### config.mk
export PLATFORM = asap7
export DESIGN_NAME = win_line_sched_flat
export DESIGN_NICKNAME = d
export VERILOG_FILES = /design/src/rtl/win_line_sched_pkg.sv /design/src/rtl/win_line_sched_if.sv /design/src/rtl/win_line_sched_onehot_rot_ptr.sv /design/src/rtl/win_line_sched.sv /design/src/flat_wrapper.sv
export SDC_FILE = /design/constraint.sdc
export NUM_CORES = 1
export LEC_CHECK = 0
export ABC_AREA = 0
export BUFFER_PORTS_ARGS = -buffer_cell BUFx2_ASAP7_75t_R
export CORE_UTILIZATION = 60
export CORNER = WC
export CTS_CLUSTER_DIAMETER = 15
export DETAILED_ROUTE_END_ITERATION = 8
export PLACE_DENSITY = 0.89
export RECOVER_POWER = 25
export SLEW_MARGIN = 40
export SYNTH_ARGS = -nofsm -noshare
export SYNTH_HDL_FRONTEND = slang
export SYNTH_SLANG_ARGS = --single-unit
### constraint.sdc
# times in ps, capacitances in fF
create_clock -name clk_i -period 730 [get_ports clk_i]
set_input_delay 146 -clock clk_i [delete_from_list [all_inputs] [get_ports clk_i]]
set_output_delay 146 -clock clk_i [all_outputs]
set_load 3 [all_outputs]
### src/rtl/win_line_sched_pkg.sv
// ---------------------------------------------------------------------------
// win_sched_pkg
// Shared types and helpers for the line-buffer scheduler (win_line_sched).
//   sched_state_t : scheduler FSM states
//   cnt_w/rot_w   : widths of the line counter and rotation index
//   rot_mask      : cyclic window mask built from a one-hot base pointer
// ---------------------------------------------------------------------------
package win_sched_pkg;

    localparam int MAX_BUF_CNT = 16;

    typedef enum logic [2:0] {
        ST_IDLE  = 3'd0,
        ST_FILL  = 3'd1,
        ST_ARM   = 3'd2,
        ST_READ  = 3'd3,
        ST_FLUSH = 3'd4
    } sched_state_t;

    // Width of a counter able to hold 0..buf_cnt.
    function automatic int cnt_w(input int buf_cnt);
        return $clog2(buf_cnt + 1);
    endfunction

    // Width of a buffer index 0..buf_cnt-1 (never below one bit).
    function automatic int rot_w(input int buf_cnt);
        return (buf_cnt > 1) ? $clog2(buf_cnt) : 1;
    endfunction

    // win_size contiguous ones starting at the set bit of 'base', wrapping
    // at buf_cnt. Shifts are used instead of variable bit selects so the
    // index arithmetic stays in int without width truncation.
    function automatic logic [MAX_BUF_CNT-1:0] rot_mask(
        input logic [MAX_BUF_CNT-1:0] base,
        input int                     buf_cnt,
        input int                     win_size
    );
        logic [MAX_BUF_CNT-1:0] m;
        int                     idx;
        m = '0;
        for (int i = 0; i < MAX_BUF_CNT; i++) begin
            if ((i < buf_cnt) && (((base >> i) & MAX_BUF_CNT'(1)) != '0)) begin
                for (int k = 0; k < MAX_BUF_CNT; k++) begin
                    if (k < win_size) begin
                        idx = (i + k) % buf_cnt;
                        m   = m | (MAX_BUF_CNT'(1) << idx);
                    end
                end
            end
        end
        return m;
    endfunction

endpackage

### src/rtl/win_line_sched_if.sv
// ---------------------------------------------------------------------------
// win_line_sched_if
// Framing inputs and line-buffer-bank control outputs of win_line_sched.
//   slave  modport : the scheduler (framing in, bank control out)
//   master modport : the surrounding datapath / stimulus
// Inputs : wr_line_end_i, frame_start_i, frame_end_i, rd_line_done_i
// Outputs: wr_buf_sel_o, rd_buf_mask_o, rd_rot_o, pop_o, discard_o,
//          lines_stored_o, busy_o, overflow_o
// With WIN_SCHED_STATS_EN defined: frame_lines_o, max_fill_o.
// ---------------------------------------------------------------------------
interface win_line_sched_if #(
    parameter int BUF_CNT = 4
) ();
    import win_sched_pkg::*;

    localparam int CW = cnt_w(BUF_CNT);
    localparam int RW = rot_w(BUF_CNT);

    logic               wr_line_end_i;
    logic               frame_start_i;
    logic               frame_end_i;
    logic               rd_line_done_i;
    logic [BUF_CNT-1:0] wr_buf_sel_o;
    logic [BUF_CNT-1:0] rd_buf_mask_o;
    logic [RW-1:0]      rd_rot_o;
    logic               pop_o;
    logic               discard_o;
    logic [CW-1:0]      lines_stored_o;
    logic               busy_o;
    logic               overflow_o;
`ifdef WIN_SCHED_STATS_EN
    logic [15:0]        frame_lines_o;
    logic [CW-1:0]      max_fill_o;
`endif

    modport slave (
        input  wr_line_end_i, frame_start_i, frame_end_i, rd_line_done_i,
        output wr_buf_sel_o, rd_buf_mask_o, rd_rot_o, pop_o, discard_o,
               lines_stored_o, busy_o, overflow_o
`ifdef WIN_SCHED_STATS_EN
        , output frame_lines_o, max_fill_o
`endif
    );

    modport master (
        output wr_line_end_i, frame_start_i, frame_end_i, rd_line_done_i,
        input  wr_buf_sel_o, rd_buf_mask_o, rd_rot_o, pop_o, discard_o,
               lines_stored_o, busy_o, overflow_o
`ifdef WIN_SCHED_STATS_EN
        , input frame_lines_o, max_fill_o
`endif
    );

endinterface

### src/rtl/win_line_sched_onehot_rot_ptr.sv
// ---------------------------------------------------------------------------
// onehot_rot_ptr
// One-hot pointer that rotates left by one position (with wrap) when en_i
// is high. Synchronous active-high reset loads bit 0.
//   clk_i, rst_i : clock, synchronous reset
//   en_i         : advance the pointer
//   ptr_o        : current one-hot pointer, W bits
// ---------------------------------------------------------------------------
module onehot_rot_ptr #(
    parameter int W = 4
) (
    input  logic         clk_i,
    input  logic         rst_i,
    input  logic         en_i,
    output logic [W-1:0] ptr_o
);

    localparam logic [W-1:0] RST_VAL = W'(1);

    logic [W-1:0] ptr_q, ptr_d;

    always_comb begin
        ptr_d = ptr_q;
        if (en_i) begin
            ptr_d = {ptr_q[W-2:0], ptr_q[W-1]};
        end
    end

    always_ff @(posedge clk_i) begin
        if (rst_i) begin
            ptr_q <= RST_VAL;
        end else begin
            ptr_q <= ptr_d;
        end
    end

    assign ptr_o = ptr_q;

endmodule

### src/rtl/win_line_sched.sv
// ---------------------------------------------------------------------------
// win_line_sched
// Sequences the rotating line-buffer bank of the stream-to-window datapath.
// The write pointer selects the buffer receiving the incoming line; the read
// side tracks the WIN_SIZE oldest complete lines, issues pop pulses and
// reports the rotation the datapath applies to the bank outputs.
//   clk_i, rst_i : clock, synchronous active-high reset
//   bus (slave)  : framing inputs and bank control outputs (win_line_sched_if)
// Parameters: WIN_SIZE (window height), BUF_CNT (buffers, WIN_SIZE+1..16).
// Optional feature macro: WIN_SCHED_STATS_EN (frame_lines_o, max_fill_o).
// ---------------------------------------------------------------------------
module win_line_sched
    import win_sched_pkg::*;
#(
    parameter int WIN_SIZE = 3,
    parameter int BUF_CNT  = WIN_SIZE + 1
) (
    input  logic             clk_i,
    input  logic             rst_i,
    win_line_sched_if.slave  bus
);

    localparam int CW = cnt_w(BUF_CNT);
    localparam int RW = rot_w(BUF_CNT);
    localparam logic [CW-1:0] FULL_C     = CW'(BUF_CNT);
    localparam logic [CW-1:0] WIN_C      = CW'(WIN_SIZE);
    localparam logic [RW-1:0] LAST_ROT_C = RW'(BUF_CNT - 1);

    sched_state_t       state_q, state_d;
    logic [CW-1:0]      cnt_q, cnt_d;
    logic [RW-1:0]      rot_q, rot_d;
    logic               fe_pend_q, fe_pend_d;
    logic               ovf_q, ovf_d;
    logic               pop_q, pop_d;
    logic               discard_q, discard_d;
    logic               busy_q, busy_d;
    logic [BUF_CNT-1:0] wr_sel;
    logic [BUF_CNT-1:0] rd_base;

    logic active, resync, flush_drop, rd_fire, wr_ok, wr_full, ptr_clr, fe_now;

    // A frame start while busy abandons everything; a flush with too few
    // lines for another window drops the remainder. Both return the
    // pointers to their reset positions and pulse discard_o.
    assign active     = (state_q != ST_IDLE);
    assign resync     = active && bus.frame_start_i;
    assign flush_drop = (state_q == ST_FLUSH) && (cnt_q < WIN_C) && !resync;
    assign ptr_clr    = resync || flush_drop;
    assign rd_fire    = (state_q == ST_READ) && bus.rd_line_done_i && !resync;
    assign wr_full    = (cnt_q == FULL_C);
    assign wr_ok      = active && bus.wr_line_end_i && !wr_full && !ptr_clr;
    // A frame end arriving this cycle is treated as already pending.
    assign fe_now     = fe_pend_q || bus.frame_end_i;

    onehot_rot_ptr #(.W(BUF_CNT)) u_wr_ptr (
        .clk_i (clk_i),
        .rst_i (rst_i || ptr_clr),
        .en_i  (wr_ok),
        .ptr_o (wr_sel)
    );

    onehot_rot_ptr #(.W(BUF_CNT)) u_rd_base (
        .clk_i (clk_i),
        .rst_i (rst_i || ptr_clr),
        .en_i  (rd_fire),
        .ptr_o (rd_base)
    );

    // State register
    always_ff @(posedge clk_i) begin
        if (rst_i) begin
            state_q <= ST_IDLE;
        end else begin
            state_q <= state_d;
        end
    end

    // Next-state logic; thresholds use the registered line count
    always_comb begin
        state_d = state_q;
        unique case (state_q)
            ST_IDLE:  if (bus.frame_start_i) state_d = ST_FILL;
            ST_FILL: begin
                if (cnt_q >= WIN_C)  state_d = ST_ARM;
                else if (fe_now)     state_d = ST_FLUSH;
            end
            ST_ARM:   state_d = ST_READ;
            ST_READ:  if (bus.rd_line_done_i) state_d = fe_now ? ST_FLUSH : ST_FILL;
            ST_FLUSH: state_d = (cnt_q >= WIN_C) ? ST_ARM : ST_IDLE;
            default:  state_d = ST_IDLE;
        endcase
        if (resync) begin
            state_d = ST_FILL;
        end
    end

    // Output / counter next values
    always_comb begin
        cnt_d = cnt_q;
        if (wr_ok && !rd_fire) begin
            cnt_d = cnt_q + CW'(1);
        end else if (rd_fire && !wr_ok) begin
            cnt_d = cnt_q - CW'(1);
        end
        if (ptr_clr) begin
            cnt_d = '0;
        end

        rot_d = rot_q;
        if (rd_fire) begin
            rot_d = (rot_q == LAST_ROT_C) ? '0 : rot_q + RW'(1);
        end
        if (ptr_clr) begin
            rot_d = '0;
        end

        fe_pend_d = ptr_clr ? 1'b0 : (fe_pend_q || (active && bus.frame_end_i));

        ovf_d = ovf_q || (active && bus.wr_line_end_i && wr_full && !ptr_clr);
        if (resync) begin
            ovf_d = 1'b0;
        end

        pop_d     = (state_q == ST_ARM) && !resync;
        discard_d = ptr_clr;
        busy_d    = (state_d != ST_IDLE);
    end

    always_ff @(posedge clk_i) begin
        if (rst_i) begin
            cnt_q     <= '0;
            rot_q     <= '0;
            fe_pend_q <= 1'b0;
            ovf_q     <= 1'b0;
            pop_q     <= 1'b0;
            discard_q <= 1'b0;
            busy_q    <= 1'b0;
        end else begin
            cnt_q     <= cnt_d;
            rot_q     <= rot_d;
            fe_pend_q <= fe_pend_d;
            ovf_q     <= ovf_d;
            pop_q     <= pop_d;
            discard_q <= discard_d;
            busy_q    <= busy_d;
        end
    end

    assign bus.wr_buf_sel_o   = wr_sel;
    assign bus.rd_buf_mask_o  = BUF_CNT'(rot_mask(MAX_BUF_CNT'(rd_base), BUF_CNT, WIN_SIZE));
    assign bus.rd_rot_o       = rot_q;
    assign bus.pop_o          = pop_q;
    assign bus.discard_o      = discard_q;
    assign bus.lines_stored_o = cnt_q;
    assign bus.busy_o         = busy_q;
    assign bus.overflow_o     = ovf_q;

`ifdef WIN_SCHED_STATS_EN
    logic [15:0]   cur_lines_q, cur_lines_d;
    logic [15:0]   frame_lines_q, frame_lines_d;
    logic [CW-1:0] max_fill_q, max_fill_d;

    // Lines written in the running frame; latched when the frame drains to IDLE.
    always_comb begin
        cur_lines_d = cur_lines_q;
        if (bus.frame_start_i) begin
            cur_lines_d = '0;
        end else if (wr_ok) begin
            cur_lines_d = cur_lines_q + 16'd1;
        end
        frame_lines_d = flush_drop ? cur_lines_q : frame_lines_q;
        max_fill_d    = (cnt_d > max_fill_q) ? cnt_d : max_fill_q;
    end

    always_ff @(posedge clk_i) begin
        if (rst_i) begin
            cur_lines_q   <= '0;
            frame_lines_q <= '0;
            max_fill_q    <= '0;
        end else begin
            cur_lines_q   <= cur_lines_d;
            frame_lines_q <= frame_lines_d;
            max_fill_q    <= max_fill_d;
        end
    end

    assign bus.frame_lines_o = frame_lines_q;
    assign bus.max_fill_o    = max_fill_q;
`endif

endmodule

### src/flat_wrapper.sv
// flat-port wrapper written by rule: the top's interface ports become plain ports
module win_line_sched_flat import win_sched_pkg::*;
#(
    parameter int WIN_SIZE = 3,
    parameter int BUF_CNT  = WIN_SIZE + 1
)
  (clk_i, rst_i, bus_wr_line_end_i, bus_frame_start_i, bus_frame_end_i, bus_rd_line_done_i, bus_wr_buf_sel_o, bus_rd_buf_mask_o, bus_rd_rot_o, bus_pop_o, bus_discard_o, bus_lines_stored_o, bus_busy_o, bus_overflow_o);
  win_line_sched_if #(.BUF_CNT(BUF_CNT)) bus_i ();
  input  logic clk_i;
  input  logic rst_i;
  input wire logic [$bits(bus_i.wr_line_end_i)-1:0] bus_wr_line_end_i;
  input wire logic [$bits(bus_i.frame_start_i)-1:0] bus_frame_start_i;
  input wire logic [$bits(bus_i.frame_end_i)-1:0] bus_frame_end_i;
  input wire logic [$bits(bus_i.rd_line_done_i)-1:0] bus_rd_line_done_i;
  output wire logic [$bits(bus_i.wr_buf_sel_o)-1:0] bus_wr_buf_sel_o;
  output wire logic [$bits(bus_i.rd_buf_mask_o)-1:0] bus_rd_buf_mask_o;
  output wire logic [$bits(bus_i.rd_rot_o)-1:0] bus_rd_rot_o;
  output wire logic [$bits(bus_i.pop_o)-1:0] bus_pop_o;
  output wire logic [$bits(bus_i.discard_o)-1:0] bus_discard_o;
  output wire logic [$bits(bus_i.lines_stored_o)-1:0] bus_lines_stored_o;
  output wire logic [$bits(bus_i.busy_o)-1:0] bus_busy_o;
  output wire logic [$bits(bus_i.overflow_o)-1:0] bus_overflow_o;
  assign bus_i.wr_line_end_i = bus_wr_line_end_i;
  assign bus_i.frame_start_i = bus_frame_start_i;
  assign bus_i.frame_end_i = bus_frame_end_i;
  assign bus_i.rd_line_done_i = bus_rd_line_done_i;
  assign bus_wr_buf_sel_o = bus_i.wr_buf_sel_o;
  assign bus_rd_buf_mask_o = bus_i.rd_buf_mask_o;
  assign bus_rd_rot_o = bus_i.rd_rot_o;
  assign bus_pop_o = bus_i.pop_o;
  assign bus_discard_o = bus_i.discard_o;
  assign bus_lines_stored_o = bus_i.lines_stored_o;
  assign bus_busy_o = bus_i.busy_o;
  assign bus_overflow_o = bus_i.overflow_o;
  win_line_sched #(.WIN_SIZE(WIN_SIZE), .BUF_CNT(BUF_CNT)) u_core (.clk_i(clk_i), .rst_i(rst_i), .bus(bus_i));
endmodule
[Word level (Yosys, flattened, before mapping)]
Cells that the tools add are included.
Operators by class
  multiplexer cells: 15
  $lt $le $gt $ge: 2
  reductions and logical operators: 30
  add/sub/neg operators: 3
  eq/ne operators: 6
Operators with widths (count)
  $mux W3: 9
  $pmux W3 S5: 1
  $logic_and A1 B1 Y1: 14
  $mux W4: 3
  $eq A3 B2 Y1 const B: 2
  $eq A3 B3 Y1 const B: 2
  $reduce_bool A3 Y1: 2
  $logic_not A1 Y1: 5
  $logic_or A1 B1 Y1: 5
  $mux W2: 2
  $reduce_or A2 Y1: 2
  $add A3 B1 Y3 const B: 1
  $eq A3 B1 Y1 const B: 1
  $ge A3 B2 Y1 const B: 1
  $logic_not A3 Y1: 1
  $lt A3 B2 Y1 const B: 1
  $sub A3 B1 Y3 const B: 1
  $add A2 B1 Y2 const B: 1
  $eq A2 B2 Y1 const B: 1
  $reduce_bool A2 Y1: 1
Word-level totals
  output and inout port bits: 17
  bits in registers: 21

[Depth between registers and ports, before layout]
Gate-level depths: netlist of run 1.
  depth in word-level cells: 11
  gate-level depth with buffers: 7
  mapped depth without buffers: 5

[Modules after synthesis]
Synthesis of run 1 repeated with hierarchy kept, for this count alone.
Second synthesis, totals
  cells, all modules: 140
  area total of the unflattened synthesis: 17.190 um^2
Modules (own cells, without submodules)
  win_line_sched: area each 11.445 um^2, times used 1, cells each 96
  onehot_rot_ptr: area each 2.872 um^2, times used 2, cells each 22

[Worst setup path before layout of run 1]
No wires, ideal clock.
  kind: input-to-reg
  from: input port bus_rd_line_done_i
  to: register u_core.u_rd_base.ptr_q[1] (netlist: u_core.u_rd_base.ptr_o[1])
  required time: 702.4 ps
  slack: 318.2 ps
  buffers on the path: 3
  stages: 7
  arrival time: 384.2 ps
  cells stage by stage: INVx1 -> OR5x1 -> BUFx3 -> BUFx4f -> NAND2x1 -> OA211x2 -> BUFx2
Between the ends
  cells in the longest elaborated chain, start to end: 2
Ends and longest elaborated chain
  start: declaration: RTL line flat_wrapper.sv:14  | input wire logic [$bits(bus_i.rd_line_done_i)-1:0] bus_rd_line_done_i;
  $logic_and A1 B1 Y1 (2 in series): RTL line win_line_sched.sv:49  | assign rd_fire = (state_q == ST_READ) && bus.rd_line_done_i && !resync;
  end signal: assignment: RTL line win_line_sched_onehot_rot_ptr.sv:33  | ptr_q <= ptr_d;
  end: declaration: RTL line win_line_sched_onehot_rot_ptr.sv:20  | logic [W-1:0] ptr_q, ptr_d;
No other way between the ends.
A chain may end at the register's enable or synchronous reset.

[Final worst setup path of run 1]
  from: register u_core.state_q[2]
  to: register u_core.cnt_q[1] (netlist: u_core.bus.lines_stored_o[1])
Between the ends
  cells in the longest elaborated chain, start to end: 10
  elaborated cells between the ends (all ways): 21
  those cells by class: 2 x eq/ne; 1 x mux; 18 x reduce/logical
Ends and longest elaborated chain
  start: declaration: RTL line win_line_sched.sv:29  | sched_state_t state_q, state_d;
  start signal: assignment: RTL line win_line_sched.sv:74  | state_q <= state_d;
  $reduce_bool A3 Y1: RTL line win_line_sched.sv:45  | assign active = (state_q != ST_IDLE);
  $logic_and A1 B1 Y1: RTL line win_line_sched.sv:46  | assign resync = active && bus.frame_start_i;
  $logic_not A1 Y1: RTL line win_line_sched.sv:47, win_line_sched.sv:49
  $logic_and A1 B1 Y1: RTL line win_line_sched.sv:47  | assign flush_drop = (state_q == ST_FLUSH) && (cnt_q < WIN_C) && !resync;
  $logic_or A1 B1 Y1: RTL line win_line_sched.sv:48  | assign ptr_clr = resync || flush_drop;
  $logic_not A1 Y1: RTL line win_line_sched.sv:51  | assign wr_ok = active && bus.wr_line_end_i && !wr_full && !ptr_clr;
  $logic_and A1 B1 Y1: RTL line win_line_sched.sv:51
  $logic_not A1 Y1: RTL line win_line_sched.sv:102  | end else if (rd_fire && !wr_ok) begin
  $logic_and A1 B1 Y1: RTL line win_line_sched.sv:102
  $reduce_bool A2 Y1 (no line)
  end signal: assignment: RTL line win_line_sched.sv:139  | cnt_q <= cnt_d;
  end: declaration: RTL line win_line_sched.sv:30  | logic [CW-1:0] cnt_q, cnt_d;
Parallel ways exist; a longest one is shown, timed or not.

==> results of run 1 <==
==> stage by stage <==
| step | std cells | util | hold slack (ps) |
|---|---|---|---|
| 3_5_place_dp | 187 | 0.689 | 85.4 |
| 5_1_grt | 191 | 0.699 | 80.6 |
| 3_3_place_gp | 184 | 0.679 | 81.0 |
| 6_report | 191 | 0.699 | 83.0 |
| 2_1_floorplan | 136 | - | 78.1 |
| 4_1_cts | 191 | 0.699 | 82.1 |
==> layer usage <==
metal | GRT usage | up-vias
M7 | 0 | -
M6 | 0 | 0
M5 | 0.0233 | 0
M4 | 0.0236 | 11
M3 | 0.134 | 47
M2 | 0.140 | 614
M1 | - | 479
==> registers in the layout, summed over array words and instances (netlist names), 2 cells and up <==
register,flops
u_core.u_wr_ptr.ptr_o,4
u_core.bus.rd_rot_o,2
u_core.bus.lines_stored_o,3
u_core.u_rd_base.ptr_o,4
u_core.state_q,3
==> cell families (layout without fill, tap and decap cells) <==
| kind of cell | Yosys count | in the layout | synth area share |
|---|---|---|---|
| buf+inv | 42 | 59 | 0.154 |
| simple gates | 40 | 40 | 0.235 |
| xor+xnor | 3 | 3 | 0.0295 |
| compound gates | 30 | 30 | 0.217 |
| flops | 21 | 21 | 0.365 |
==> cells in the final DEF, fill, tap and decap left out, drive strengths merged <==
| cell | netlist | layout |
|---|---|---|
| OR5 | 1 | 1 |
| AOI211 | 2 | 2 |
| XNOR2 | 2 | 2 |
| OA211 | 7 | 7 |
| AND4 | 5 | 5 |
| XOR2 | 1 | 1 |
| BUF | 12 | 29 |
| OR4 | 2 | 2 |
| AOI21 | 2 | 2 |
| NAND2 | 12 | 12 |
| AND3 | 9 | 9 |
| INV | 30 | 30 |
| NAND3 | 1 | 1 |
| OA31 | 1 | 1 |
| NOR2 | 2 | 2 |
| AND2 | 2 | 2 |
| OR3 | 3 | 3 |
| DFFHQN | 21 | 21 |
| AND5 | 2 | 2 |
| OA21 | 7 | 7 |
| OR2 | 1 | 1 |
| AO21 | 2 | 2 |
| OAI21 | 6 | 6 |
| AO221 | 3 | 3 |
==> worst paths after layout <==
path	start	endpoint	slack, ps	cells past startpoint
max reg2reg	u_core.state_q[2]	u_core.bus.lines_stored_o[1]	264	7
min	rst_i	u_core.bus.discard_o	83	2
max	u_core.state_q[2]	u_core.bus.lines_stored_o[1]	264	7
min reg2reg	u_core.u_wr_ptr.ptr_o[3]	u_core.u_wr_ptr.ptr_o[0]	84	1
==> power breakdown <==
part | internal (W) | total, W | switching, W
sequential | 0.0000275 | 0.0000284 | 0.000000863
clock | 0.00000435 | 0.0000120 | 0.00000767
combinational | 0.00000291 | 0.00000653 | 0.00000343
total | 0.0000347 | 0.0000469 | 0.0000120
==> area by class of cell <==
class / count / area (um2) / share of cell area
Multi-Input combinational cell: 73 / 8.09 / 0.431
Sequential cell: 21 / 6.12 / 0.326
Timing Repair Buffer: 25 / 1.87 / 0.0993
Inverter: 30 / 1.31 / 0.0698
Tap cell: 38 / 1.11 / 0.0590
Clock buffer: 4 / 0.292 / 0.0155
==> metrics.md, run 1 <==
| Metric | Value |
|---|---|
| Synthesized cell area | 16.8 um2 |
| Final worst path period share | 0.639 |
| Final Wtd Congestion | 0.501 |
| Pre-CTS setup slack | 255 ps |
| Pwr Total | 0.0000469 W |
| Status | finished clean |
| Cell count after synthesis | 136 |
| Synthesized area per cell | 0.124 um2 |
| WL M4 | 19 um |
| Maximum VDD drop | 0.00156 V |
| Final instance area | 18.8 um2 |
| Syn_nets | 142 |
| Fin crit period | 466 ps |
| Diode count | 0 |
| Ys async rst share | 0 |
| Synth top area share | 0.365 |
| Worst slew margin | 0.519 |
| Die area | 53.1 um2 |
| Routed vias/inst | 6.03 |
| Fillers | 141 |
| Final HPWL from detailed placement | 213 um |
| Largest net degree at the start of global routing | 12 |
| First-pass GRT wire length | 445 um |
| Final setup violation count | 0 |
| CTS tree | done |
| Critical path class | reg2reg |
| Starting Density | 0.625 |
| Max Fclk | 2150 MHz |
| Most common cell in the synthesized netlist | INVx1 |
| Routed wire length | 264 um |
| Final Skew | 6.44 ps |
| Share of layout cells above drive strength 1 | 0.327 |
| Yosys warning count | 1 |
| PD cells | 2500 mW/mm2 |
| Top sig layer | M5 |
| Top-level port count | 23 |
| Worst slew pin tran | 154 ps |
| Cell mode on critical path | BUFx3 |
| Critical Path, Cell by Cell | INVx1, OR5x1, BUFx3, BUFx3, AND4x1, OR4x1, NAND2x1 |
| GRT Residual Overflow | 0 |
| Ys flop type | DFFHQNx1 |
| Post-CTS setup repair buffer count | 0 |
| I/O Buffers | 22 |
| H-tree depth | 1 |
| Top cell type by total area after synthesis | DFFHQNx1 |
| CP max stage delay | 150 ps |
| Final hold viol count | 0 |
| CP top delay family | simple AND/OR/NAND/NOR gates |
| Final antenna-violating net count | 0 |
| Worst Hold Class | in2reg |
| Post-CTS Resized | 0 |
| Worst-Skew Late Latency | 68 ps |
| TNS Setup | 0 ps |
| MaxCap Viol Count | 0 |
| CP required | 777 ps |
| RSZ-0062 raised after global routing | false |
| Yosys reg bits | 21 |
| Startpoint Class | register |
| Vias in the first global route | 1115 |
| # DRC | 0 |
| M3 Wirelength | 131 um |
| Die height | 7.29 um |
| CTS max path bufs | 2 |
| Critical path fanouts, max | 11 |
| Clock sink total | 21 |
| Num CTS Buffers | 3 |
| Register area share after synthesis | 0.365 |
| Critical path's slowest cell | DFFHQNx1 |
| Leak | 241 nW |
| CTS root buf | BUFx2 |
| Library cells used by synthesis | 29 |
| Top post-synthesis cells by area | DFFHQNx1 (36%), INVx1 (7.8%), NAND2x1 (6.3%), OA211x2 (4.9%), AND3x1 (4.7%) |
| Gr usage total | 0.0658 |
| Area growth syn-to-layout | 11.9% |
| Drt initial violations | 50 |
| # rows | 19 |
| DRT M2 WL | 102 um |
| Routed vias | 1151 |
| Clk slew on worst S/H paths | 54 ps |
| Placed inst area | 18.5 um2 |
| Wire length per cell | 1.38 um |
| Area of the core | 26.9 um2 |
| CTS hold repair buffers | 0 |
| Die Wd | 7.29 um |
| Post-layout net count | 160 |
| Worst setup margin | 264 ps |
| Setup crit end kind | register |
| CP bufs+invs | 3 |
| Crit path DAT | 513 ps |
| Count of pins over their slew limit | 0 |
| Pre-Repair DR Iteration Count | 4 |
| Commonest cells in the netlist | INVx1 (30), DFFHQNx1 (21), NAND2x1 (12), AND3x1 (9) |
Note: power is estimated with default switching activity, not from simulation.
==> inputs of run 2 (changes only) <==
--- a/config.mk
+++ b/config.mk
@@ -5,13 +5,13 @@
 export SDC_FILE = /design/constraint.sdc
 export NUM_CORES = 1
 export LEC_CHECK = 0
-export ABC_AREA = 0
+export ABC_AREA = 1
 export BUFFER_PORTS_ARGS = -buffer_cell BUFx2_ASAP7_75t_R
-export CORE_UTILIZATION = 60
+export CORE_UTILIZATION = 55
 export CORNER = WC
 export CTS_CLUSTER_DIAMETER = 15
 export DETAILED_ROUTE_END_ITERATION = 8
-export PLACE_DENSITY = 0.89
+export PLACE_DENSITY = 0.83
 export RECOVER_POWER = 25
 export SLEW_MARGIN = 40
 export SYNTH_ARGS = -nofsm -noshare
==> constraint.sdc (replaced) <==
# times in ps, capacitances in fF
create_clock -name clk_i -period 460 [get_ports clk_i]
set_input_delay 92 -clock clk_i [delete_from_list [all_inputs] [get_ports clk_i]]
set_output_delay 92 -clock clk_i [all_outputs]
set_load 3 [all_outputs]
==> run 2 against run 1 <==
Effect of this change:
- combinational power up 130%
- first-iteration DRC count down 48%
- final cell count up 8.9%
- total power up 83%
- synthesized cell count up 4.4%
- largest power group unchanged
- worst hold slack worse by 41 ps
==> metrics.md, run 2 <==
| Metric | Value |
|---|---|
| Die area | 57.0 um2 |
| Register area share after synthesis | 0.361 |
| Leak | 268 nW |
| Most common cell in the synthesized netlist | INVx1 |
| Int Pwr | 0.0000631 W |
| Final Wtd Congestion | 0.492 |
| Sequential share of power | 0.529 |
| First-pass GRT wire length | 444 um |
| Maximum VDD drop | 0.00302 V |
| Clock power share | 0.293 |
| Register area | 6.12 um2 |
| Gr usage total | 0.0586 |
| Commonest cells in the netlist | INVx1 (27), DFFHQNx1 (21), NAND2x1 (16), OA21x2 (11), AO21x1 (10) |
| Post-CTS Resized | 0 |
| Multi-input logic area | 9.10 um2 |
| CTS hold repair buffers | 0 |
| GRT Residual Overflow | 0 |
| Synthesized area per cell | 0.119 um2 |
| Routed wire length | 256 um |
| Hold Startpoint | rst_i |
| I/O Buffers | 22 |
| Yosys warning count | 1 |
| Worst-Skew Late Latency | 70 ps |
| Ys async rst share | 0 |
| Setup crit end kind | register |
| Cell count after placement | 204 |
| Critical path fanouts, max | 7 |
| TNS Setup | 0 ps |
| Share of layout cells above drive strength 1 | 0.333 |
| Synthesized cell area | 16.9 um2 |
| Syn_nets | 148 |
| Area of the core | 29.7 um2 |
| Power share of the combinational group | 0.178 |
| Routed vias | 1157 |
| Switching Fraction | 0.264 |
| Layout Cells excl Fill | 208 |
| Post-layout net count | 175 |
| Wire length per cell | 1.23 um |
| CTS max path bufs | 2 |
| CTS tree | done |
| Ys flop type | DFFHQNx1 |
| Count of pins over their slew limit | 0 |
| Worst slew pin tran | 99.0 ps |
| Largest net degree at the start of global routing | 13 |
| Status | finished clean |
| Drt initial violations | 26 |
| Library cells used by synthesis | 23 |
| Startpoint Class | register |
| CP required | 510 ps |
| Crit Reg-Reg Startpoint | u_core.state_q[2] |
| # DRC | 0 |
| Num CTS Buffers | 3 |
| Final hold viol count | 0 |
| CTS root buf | BUFx2 |
| Clk slew on worst S/H paths | 56 ps |
| Top post-synthesis cells by area | DFFHQNx1 (36%), NAND2x1 (8.3%), INVx1 (7.0%), OA21x2 (6.6%), AO21x1 (5.2%) |
| Final Skew | 6.67 ps |
| Top-level port count | 23 |
| Final setup violation count | 0 |
| Sw Pwr | 0.0000227 W |
| CP Launch Point | u_core.state_q[2] |
| Max Fclk | 2280 MHz |
| Post-CTS setup repair buffer count | 0 |
| MaxCap Viol Count | 0 |
| Starting Density | 0.570 |
| Clock sink total | 21 |
| Synth top area share | 0.361 |
| Crit path DAT | 489 ps |
| RSZ-0062 raised after global routing | false |
| Final antenna-violating net count | 0 |
| Diode count | 0 |
| Fillers | 154 |
| PD cells | 4280 mW/mm2 |
| Die Wd | 7.55 um |
| Top cell type by total area after synthesis | DFFHQNx1 |
| Area growth syn-to-layout | 18.7% |
| Routed vias/inst | 5.56 |
| Cell count after synthesis | 142 |
| Placed inst area | 19.7 um2 |
| Critical path class | reg2reg |
| H-tree depth | 1 |
| Worst Hold Class | in2reg |
| Worst slew margin | 0.691 |
| Most frequent cells in the layout | INVx1 (27), BUFx2 (27), DFFHQNx1 (21), NAND2x1 (16), OA21x2 (11) |
| Die height | 7.55 um |
| Final worst path period share | 0.953 |
| Pre-Repair DR Iteration Count | 3 |
| Yosys reg bits | 21 |
| Fin crit period | 439 ps |
| Vias in the first global route | 1088 |
| # rows | 20 |
| Final HPWL from detailed placement | 219 um |
| Final instance area | 20.1 um2 |
run 2: stage by stage:
stage                     setup slack, ps  total power, W  hold slack (ps)  utilization
after floorplan                      75.7       0.0000595             76.1            -
after global placement               43.9       0.0000626             80.7        0.662
after detailed placement             31.3       0.0000627             81.1        0.662
after CTS                            20.5       0.0000864             40.9        0.676
after global routing                 3.72       0.0000886             38.3        0.676
final                                21.5       0.0000860             42.2        0.676
run 2: routing by layer:
layer  global-route usage  wire length [um]  vias up
M4                 0.0187                18       15
M6                      0                 0        0
M5                 0.0264                10        0
M3                  0.112               121       41
M1                      -                 -      497
M7                      0                 0        -
M2                  0.130               104      604
run 2: power groups by stage:
stage | combinational (W) | clock (W) | sequential [W]
2_1_floorplan | 0.0000122 | 0 | 0.0000473
3_3_place_gp | 0.0000152 | 0 | 0.0000474
3_5_place_dp | 0.0000154 | 0 | 0.0000474
4_1_cts | 0.0000154 | 0.0000255 | 0.0000455
5_1_grt | 0.0000161 | 0.0000269 | 0.0000457
6_report | 0.0000153 | 0.0000252 | 0.0000455
run 2: logic make-up (layout without fill, tap and decap cells):
kind of cell           after synthesis  count (layout)  share of synthesized area
and+or+nand+nor                     51              51                      0.306
AOI/OAI and AO/OA                   37              37                      0.231
buffers and inverters               33              59                      0.102
DFF                                 21              21                      0.361
run 2: critical path, cell delays in order, from the launching register on:
cell and delay (ps):
DFFHQNx1 119, INVx4 31, OAI21x1 58, NAND2x1 37
NOR2x1 47, BUFx2 56, OA21x2 38, OA21x2 31
run 2: path summary, 6_finish.rpt:
path	cells after the start	slack (ps)	to
worst max-delay path	7	21	u_core.u_wr_ptr.ptr_o[2]
worst min-delay path	2	42	u_core.state_q[1]
worst min register to register	1	80	u_core.bus.overflow_o
worst max register to register	7	21	u_core.u_wr_ptr.ptr_o[2]
run 2: cell type report:
cell class	instances	area share
sequential	21	0.305
tap	40	0.0580
timing repair buffer	25	0.0943
clock buffer	4	0.0210
multi-input combinational	88	0.453
inverter	30	0.0696
==> inputs of run 3 (changes only) <==
--- a/config.mk
+++ b/config.mk
@@ -7,12 +7,13 @@
 export LEC_CHECK = 0
 export ABC_AREA = 1
 export BUFFER_PORTS_ARGS = -buffer_cell BUFx2_ASAP7_75t_R
+export CORE_MARGIN = 1
 export CORE_UTILIZATION = 55
 export CORNER = WC
 export CTS_CLUSTER_DIAMETER = 15
 export DETAILED_ROUTE_END_ITERATION = 8
 export PLACE_DENSITY = 0.83
-export RECOVER_POWER = 25
+export RECOVER_POWER = 100
 export SLEW_MARGIN = 40
 export SYNTH_ARGS = -nofsm -noshare
 export SYNTH_HDL_FRONTEND = slang
==> run 3 against run 2 <==
Effect of this change:
- sequential share of layout area grew 0.11 points
- setup slack lost 0.11 ps
- worst hold slack is essentially flat
- largest cell class unchanged
- via count is essentially flat
- clock power is essentially flat
- flip-flop and latch count is the same
- register-to-register slack is essentially flat
- routed wire length is the same
- non-clock buffer count is the same
- die area is the same
- sequential power is essentially flat
==> metrics.md, run 3 (same netlist as run 2, synthesis figures left out) <==
| Metric | Value |
|---|---|
| CP max stage delay | 119 ps |
| Maximum VDD drop | 0.00302 V |
| Fin crit period | 439 ps |
| # DRC | 0 |
| CP required | 510 ps |
| Critical path's slowest cell | DFFHQNx1 |
| Setup slack, reg-to-reg | 21 ps |
| CTS hold repair buffers | 0 |
| CP top delay family | compound AO/OA/AOI/OAI gates |
| Die Wd | 7.55 um |
| Die area | 57.0 um2 |
| PD cells | 4290 mW/mm2 |
| RSZ-0062 raised after global routing | false |
| Max Fclk | 2280 MHz |
| Pre-Repair DR Iteration Count | 3 |
| Routed vias | 1158 |
| Routed wire length | 256 um |
| Final core occ | 0.674 |
| Startpoint Class | register |
| Most frequent cells in the layout | INVx1 (28), BUFx2 (27), DFFHQNx1 (21), NAND2x1 (16), OA21x2 (11) |
| Gr usage total | 0.0586 |
| I/O Buffers | 22 |
| Final HPWL from detailed placement | 219 um |
| GRT Residual Overflow | 0 |
| WL M4 | 18 um |
| Final setup violation count | 0 |
| Final hold viol count | 0 |
| Setup crit end kind | register |
| H-tree depth | 1 |
| Critical Path, Cell by Cell | INVx4, OAI21x1, NAND2x1, NOR2x1, BUFx2, OA21x2, OA21x2 |
| Drt initial violations | 22 |
| Area growth syn-to-layout | 18.2% |
| DRT M2 WL | 104 um |
| Pre-CTS setup slack | 31.3 ps |
| Worst setup margin | 21.4 ps |
| Pwr Total | 0.0000860 W |
| TNS Setup | 0 ps |
| Clock sink total | 21 |
| Share of layout cells above drive strength 1 | 0.321 |
| Worst-Skew Late Latency | 70 ps |
| # rows | 20 |
| Post-CTS Resized | 0 |
| Post-CTS setup repair buffer count | 0 |
| Top-level port count | 23 |
| CP bufs+invs | 2 |
| Worst slew margin | 0.691 |
| Clk slew on worst S/H paths | 56 ps |
| Area of the core | 29.7 um2 |
| Critical path class | reg2reg |
| Critical path fanouts, max | 7 |
| Final Skew | 6.67 ps |
| Status | finished clean |
| Commonest non-fill, non-tap cell in the layout | INVx1 |
| Final antenna-violating net count | 0 |
| Diode count | 0 |
| MaxCap Viol Count | 0 |
| Crit path DAT | 489 ps |
| Count of pins over their slew limit | 0 |
| CTS max path bufs | 2 |
| Num CTS Buffers | 3 |
| Final worst path period share | 0.954 |
| Worst Hold Class | in2reg |
| Die height | 7.55 um |
| Worst slew pin tran | 99.0 ps |
| Largest net degree at the start of global routing | 13 |
| First-pass GRT wire length | 444 um |
| Routed vias/inst | 5.57 |
| Vias in the first global route | 1088 |
| CTS tree | done |
| Post-layout net count | 175 |
| Starting Density | 0.570 |
| Final Wtd Congestion | 0.492 |
| M3 Wirelength | 121 um |
| Wire length per cell | 1.23 um |
| Leak | 265 nW |
| Cell mode on critical path | OA21x2 |
| CTS root buf | BUFx2 |
## run 3: cell types whose count changed in the layout (fill, tap and decap cells not counted)
| cell | delta |
|---|---|
| NOR2x2 | -1 |
| INVx2 | -1 |
| INVx1 | +1 |
| NOR2x1 | +1 |
## run 3: path summary, 6_finish.rpt
kind | start | to | cells past startpoint
max reg2reg | u_core.state_q[2] | u_core.u_wr_ptr.ptr_o[2] | 7
min | rst_i | u_core.state_q[1] | 2
max | u_core.state_q[2] | u_core.u_wr_ptr.ptr_o[2] | 7
min reg2reg | u_core.bus.overflow_o | u_core.bus.overflow_o | 1
## run 3: worst reg2reg max path, stage delays in order (launching register included)
cell      delay (ps)
DFFHQNx1         119
INVx4             32
OAI21x1           59
NAND2x1           38
NOR2x1            47
BUFx2             56
OA21x2            38
OA21x2            31
## run 3: power breakdown
| part | leakage (nW) | internal [W] | total, W | switching (W) |
|---|---|---|---|---|
| Combinational | 202 | 0.00000642 | 0.0000153 | 0.00000867 |
| Clock | 7.07 | 0.0000124 | 0.0000252 | 0.0000128 |
| Sequential | 56.1 | 0.0000442 | 0.0000455 | 0.00000123 |
| Total | 265 | 0.0000631 | 0.0000860 | 0.0000227 |
## run 3: per-layer routing
| metal | part of all wire | track usage | vias up |
|---|---|---|---|
| M2 | 0.41 | 0.130 | 605 |
| M7 | 0 | 0 | - |
| M3 | 0.47 | 0.112 | 41 |
| M4 | 0.070 | 0.0187 | 15 |
| M5 | 0.039 | 0.0264 | 0 |
| M1 | - | - | 497 |
| M6 | 0 | 0 | 0 |
## run 3: area by class of cell
class                      count  area [um2]
sequential                    21        6.12
multi-input combinational     88        9.04
clock buffer                   4       0.423
inverter                      30        1.39
fill                         155        9.71
timing repair buffer          25        1.90
tap                           40        1.17
## run 3: per-stage QoR
step,cell area (um2),cells,hold WS (ps)
6_report,20.0,208,42.2
5_1_grt,20.0,208,38.3
4_1_cts,20.1,208,40.9
3_5_place_dp,19.7,204,81.1
3_3_place_gp,19.7,204,80.7
2_1_floorplan,16.9,142,76.1
